===== config.mk =====
export PLATFORM = asap7
export DESIGN_NAME = idli_sqi_m
export DESIGN_NICKNAME = d
export VERILOG_FILES = /design/src/rtl/idli_sqi_m.sv
export SDC_FILE = /design/constraint.sdc
export NUM_CORES = 1
export LEC_CHECK = 0
export BUFFER_PORTS_ARGS = -buffer_cell BUFx3_ASAP7_75t_R
export CAP_MARGIN = 40
export CORE_UTILIZATION = 25
export CORNER = BC
export CTS_CLUSTER_SIZE = 20
export DETAILED_ROUTE_END_ITERATION = 8
export PLACE_DENSITY = 0.56
export SLEW_MARGIN = 0
export SYNTH_ARGS = -nofsm -noshare
export SYNTH_HDL_FRONTEND = slang
export SYNTH_SLANG_ARGS = --single-unit

===== constraint.sdc =====
# times in ps, capacitances in fF
create_clock -name i_sqi_gck -period 230 [get_ports i_sqi_gck]
set_input_delay 34.5 -clock i_sqi_gck [delete_from_list [all_inputs] [get_ports i_sqi_gck]]
set_output_delay 34.5 -clock i_sqi_gck [all_outputs]
set_load 2 [all_outputs]

===== src/rtl/idli_sqi_m.sv =====
// SQI memory sequencer: CMD/ADDR/DUMMY/DATA frames of four nibbles,
// aligned to the external frame counter, with sequential-burst reuse.
module idli_sqi_m (
  input  logic        i_sqi_gck,
  input  logic        i_sqi_rst,
  input  logic [1:0]  i_sqi_ctr,
  input  logic        i_sqi_ctr_last_cycle,
  input  logic        i_sqi_req,
  input  logic        i_sqi_wr,
  input  logic [15:0] i_sqi_addr,
  input  logic [3:0]  i_sqi_wdata,
  input  logic [3:0]  i_sqi_sio_in,
  output logic [3:0]  o_sqi_sio_out,
  output logic        o_sqi_sio_oe,
  output logic        o_sqi_cs_n,
  output logic        o_sqi_busy,
  output logic [3:0]  o_sqi_rdata,
  output logic        o_sqi_rdata_vld
);

  typedef enum logic [2:0] {
    IDLE,
    CMD,
    ADDR,
    DUMMY,
    DATA
  } state_t;

  state_t      state;
  logic        wr_q;
  logic [15:0] addr_q;
  logic [7:0]  cmd;

  always_ff @(posedge i_sqi_gck or posedge i_sqi_rst) begin
    if (i_sqi_rst) begin
      state  <= IDLE;
      wr_q   <= 1'b0;
      addr_q <= '0;
    end else if (i_sqi_ctr_last_cycle) begin
      case (state)
        IDLE: begin
          if (i_sqi_req) begin
            state  <= CMD;
            wr_q   <= i_sqi_wr;
            addr_q <= i_sqi_addr;
          end
        end
        CMD:   state <= ADDR;
        ADDR:  state <= wr_q ? DATA : DUMMY;
        DUMMY: state <= DATA;
        DATA: begin
          // Burst continues only in the same direction; the device
          // advances its own address pointer.
          if (!(i_sqi_req && (i_sqi_wr == wr_q)))
            state <= IDLE;
        end
        default: state <= IDLE;
      endcase
    end
  end

  assign cmd = wr_q ? 8'h02 : 8'h03;

  always_comb begin
    o_sqi_sio_out   = 4'h0;
    o_sqi_sio_oe    = 1'b0;
    o_sqi_rdata_vld = 1'b0;
    case (state)
      CMD: begin
        o_sqi_sio_oe = 1'b1;
        case (i_sqi_ctr)
          2'd0:    o_sqi_sio_out = cmd[7:4];
          2'd1:    o_sqi_sio_out = cmd[3:0];
          default: o_sqi_sio_out = 4'h0;
        endcase
      end
      ADDR: begin
        o_sqi_sio_oe = 1'b1;
        case (i_sqi_ctr)
          2'd0:    o_sqi_sio_out = addr_q[15:12];
          2'd1:    o_sqi_sio_out = addr_q[11:8];
          2'd2:    o_sqi_sio_out = addr_q[7:4];
          default: o_sqi_sio_out = addr_q[3:0];
        endcase
      end
      DATA: begin
        if (wr_q) begin
          o_sqi_sio_oe  = 1'b1;
          o_sqi_sio_out = i_sqi_wdata;
        end else begin
          o_sqi_rdata_vld = 1'b1;
        end
      end
      default: ;
    endcase
  end

  assign o_sqi_cs_n  = (state == IDLE);
  assign o_sqi_busy  = (state != IDLE);
  assign o_sqi_rdata = i_sqi_sio_in;

endmodule


# [After elaboration in Yosys (flattened, before gate mapping)]
# Index checks and enable logic that the tools add are counted.
[op_classes] add_sub_neg=0 n_mul=0 div_mod_pow=0 order_cmp=0 eq_ne=9 shifts=0 mux=13 n_bitwise=0 n_reduce_logical=7
[ops] operator="4-bit one-hot mux with 3 select lines" n=2
[ops] operator="3-bit one-hot mux with 5 select lines" n=1
[ops] operator="3-bit 2-to-1 mux" n=3
[ops] operator="3-bit by 2-bit == test with 1-bit output, second input constant" n=2
[ops] operator="3-bit AND reduction" n=2
[ops] operator="1-bit 2-to-1 mux" n=4
[ops] operator="4-bit 2-to-1 mux" n=1
[ops] operator="2-bit inequality test, second input constant" n=2
[ops] operator="2-bit one-hot mux with 2 select lines" n=1
[ops] operator="3-bit by 1-bit == test with 1-bit output, second input constant" n=1
[ops] operator="3-bit == test, second input constant" n=1
[ops] operator="3-bit zero test" n=1
[ops] operator="3-bit nonzero test" n=1
[ops] operator="2-bit by 1-bit == test with 1-bit output, second input constant" n=1
[ops] operator="2-bit == test, second input constant" n=1
[ops] operator="2-bit zero test" n=1
[ops] operator="1-bit one-hot mux with 2 select lines" n=1
[ops] operator="2-bit OR reduction" n=1
[ops] operator="1-bit == test" n=1
[ops] operator="1-bit logical AND" n=1
[word_totals] ff_bits=20 latch_bits=0 mem_bits_rw=0 rom_bits=0 inputBits=31 output_inout_bits=12 word_cells=32 n_memories=0

# [Longest topological paths before layout]
[logic_depth] ltp_word=4 ltp_mapped=8 ltp_nobuf=5

# [Least setup slack after synthesis]
# No wires, ideal clock.
[synth_path] kind="reg2reg" startpoint="register state[1]" endpoint="register addr_q[14]" setup_ps=14.6 arrival_time_ps=166.7 t_required_ps=215.4 slack_ps=48.7 stages_incl_launch_ff=8 n_path_buf=2 period_less_slack_ps=181.3 path_cell_list="DFFASRHQNx1 > AND3x4 > INVx4 > OR3x1 > BUFx6f > BUFx6f > NAND2x1 > OA21x2"
[synth_between] elab_chain_cells=2
[synth_rtl] item="start: declaration" line_no="29" source="state_t state;"
[synth_rtl] item="start signal: assignment" line_no="49" source="ADDR: state <= wr_q ? DATA : DUMMY;"
[synth_rtl] item="3-bit zero test"
[synth_rtl] item="via o_sqi_cs_n" line_no="15" source="output logic o_sqi_cs_n,"
[synth_rtl] item="3-bit AND reduction (no source line)"
[synth_rtl] item="end signal: assignment" line_no="45" source="addr_q <= i_sqi_addr;"
[synth_rtl] item="end: declaration" line_no="31" source="logic [15:0] addr_q;"
# The timed path passes the listed nets, and every way through them passes these cells.
# A chain may end at the register's enable or synchronous reset.

# [Final worst setup path]
[layout_path] startpoint="register state[1]" endpoint="output o_sqi_sio_out[0]"
[layout_between] elab_chain_cells=2 elab_cells_between_ends=4 cone_classes="3 x eq/ne; 1 x mux"
[layout_rtl] item="3-bit == test (tied with other cells)" line_no="68" source="case (state)"
[layout_rtl] item="4-bit one-hot mux with 3 select lines (*)" line_no="68"
[layout_rtl] item="end: declaration" line_no="13" source="output logic [3:0] o_sqi_sio_out,"
# Mark *: on every way between the ends. The rest lies on a longest branch, timed or not.

==> impl_metrics.ini <==
[power_and_ir_drop]
leakage_nw = 12.01
switchingPower_uw = 270.8
swShare_pct = 35.66
irDropWorstVdd_uv = 4611
p_clk_share_pct = 7.4
p_int_uw = 488.5
p_seq_share_pct = 37.5
power_density_nw_per_um2 = 32730
share_comb_of_total_power_pct = 55.1

[cts]
root_buffer = BUFx2
cts_sinks = 20
insertion_delay_ps = 34
cts_tree = done
htree_levels = 1
cts_buffer_depth = 2
cts_made_buffers = 3
path_clk_slew_ps = 24

[yosys]
synth_cell_types = 27
ys_top_cells_by_count = 24 x NAND2x1, 21 x OA21x2, 20 x DFFASRHQNx1
synth_ff_type = DFFASRHQNx1
synthArstFlopShare_pct = 100.0
ys_ff_latch = 20
yosysWarnings = 1
synth_most_common_cell = NAND2x1
netlist_area_um2 = 17.98
synthTopCellsByArea = DFFASRHQNx1 42%, OA21x2 12%, NAND2x1 12%, AO21x1 4.4%, BUFx6f 3.2%
synth_area_leader_cell = DFFASRHQNx1
synth_top_area_share_pct = 42.17
syn_area_per_cell_um2 = 0.1394
syn_inst = 129
ys_seq_area_share_pct = 42.17

[setup_path]
cp-start-kind = flip-flop
path_cells = INVx1, NAND2x1, AOI211x1, AO222x2, BUFx3
crit_path_end_kind = output pin
worstPathArrival_ps = 191
critPathSlowestCell = DFFASRHQNx1
reg2reg_from = state[0]
critPathKind = reg2out
rr_worst_depth = 7
critPathMaxFanout = 8
ff2ff_setup_slack_ps = 33
cp.buffers_inverters = 2
cp.required_ps = 196
path_delay_family = flip-flops
reg2reg_to = addr_q[14]
max_stage_delay_ps = 64

[routing]
drtPass1Iterations = 3
wirelength_m2_um = 155
num_vias = 1313
wl_per_cell_um = 1.531
wl_m4_um = 35
ant_nets = 0
drt-total-wl_um = 372
drtIter0Drc = 28
detailroute.wirelength.m3_um = 164
vias_per_cell = 5.403
drcViolationCount = 0

[die]
die_w_um = 10.48
io_pins = 43
die_h_um = 10.48
rows = 31
dieArea_um2 = 109.8
start_util_pct = 25.50
fp.coreArea_um2 = 70.51

[finish]
nNetsFinal = 214
area_growth_pct = 29.04
finish.utilization_pct = 32.90
drive_above_1_share_pct = 43.09
antenna_cells = 0
fin_cells = 243

[global_routing]
grt_pass1_vias = 1276
grt_start_max_net_pins = 35
grt_pass1_wl_um = 612
grt_remaining_overflow = 0
grt_usage_pct = 4.345

[run]
maxCapViolations = 0

[sta]
clock.fmax_mhz = 4433
drv_slew = 0
rsz0062_at_grt = false
setup_tns_ps = 0
max_slew_margin_pct = 59.90
min_period_ps = 225.6
hold_viol = 0
setup_violations = 0
worst_pin_slew_ps = 128.3
post-route-period-util_pct = 98.08
fin_worst_skew_ps = 2.251

[worst_hold_path]
hold_path.class = in2reg
hold_start = i_sqi_addr[13]
min_path_cells = 2
min_to = addr_q[13]

[placement]
dp_cells = 234
place_hpwl_um = 278.9
gp_congestion = 0.5213
io_buffer_count = 34

[run_status]
status = completed
## flip-flops by register name (all words and copies together), names as in the netlist
| name | flops |
|---|---|
| addr_q | 16 |
| state | 3 |
| wr_q | 1 |
## routing by layer
layer	vias to the layer above	share of wire [%]	track usage (%)
M2	694	42	10.69
M3	78	44	7.642
M5	0	4.3	1.377
M7	-	0	0
M6	0	0	0
M4	24	9.4	1.653
M1	517	-	-
## power groups by stage
stage	Combinational (mW)	Sequential [mW]	Clock [mW]
2_1_floorplan	0.349	0.273	0
3_3_place_gp	0.378	0.303	0
3_5_place_dp	0.379	0.302	0
4_1_cts	0.408	0.288	0.0586
5_1_grt	0.437	0.290	0.0616
6_report	0.418	0.285	0.0565
## layout make-up
type                       instances  area (um2)
tie                               20      0.8748
multi-input combinational         84       8.413
tap                               62       1.808
fill                             373       47.31
inverter                          12      0.5686
sequential                        20       7.582
clock buffer                       3      0.2187
timing repair buffer              42       3.732
## through the flow
stage	power, mW	hold slack, ps	instance area [um2]	worst slack [ps]
after floorplan	0.6229	39.38	18.81	48.68
after global placement	0.6804	47.63	22.45	34.27
after detailed placement	0.6806	47.85	22.45	35.05
after CTS	0.7541	10.37	23.02	4.338
after global routing	0.7887	9.525	23.20	0.1166
final	0.7593	11.12	23.20	4.416
## how the worst max path moves through the flow
stage | from | endpoint | slack [ps] | depth (start not counted)
after floorplan | state[1] | addr_q[14] | 49 | 7
final | state[1] | o_sqi_sio_out[0] | 4 | 5
after CTS | wr_q | o_sqi_sio_out[1] | 4 | 5
after global placement | state[2] | o_sqi_sio_out[1] | 34 | 5
after detailed placement | state[2] | o_sqi_sio_out[0] | 35 | 5
after global routing | state[1] | o_sqi_sio_out[0] | 0.1 | 5
## repair_timing
action,4_1_cts,5_1_grt
hold buffers,0,0
pin swaps,0,0
resized for setup,0,0
setup endpoints to repair,4,3
setup buffers,4,2
gates cloned,0,0
## cell usage in the layout (no fill, tap or decap), drive strengths merged, types with 2 or more instances in the layout
cell type,instances
AND4,3
BUF,45
AND3,7
NAND2,24
DFFASRHQN,20
AND2,6
TIEHI,20
AO32,2
AOI211,2
OA21,21
AO21,9
INV,12
## logic make-up (layout without fill, tap and decap cells)
family / after synthesis / after routing / share of synthesized area [%]
other cells: 1 / 20 / 0.2433
buf+inv: 24 / 57 / 10.79
compound gates: 39 / 39 / 23.28
xor+xnor: 1 / 1 / 0.8921
flops: 20 / 20 / 42.17
simple gates: 44 / 44 / 22.63
Note: power is estimated with default switching activity, not from simulation.
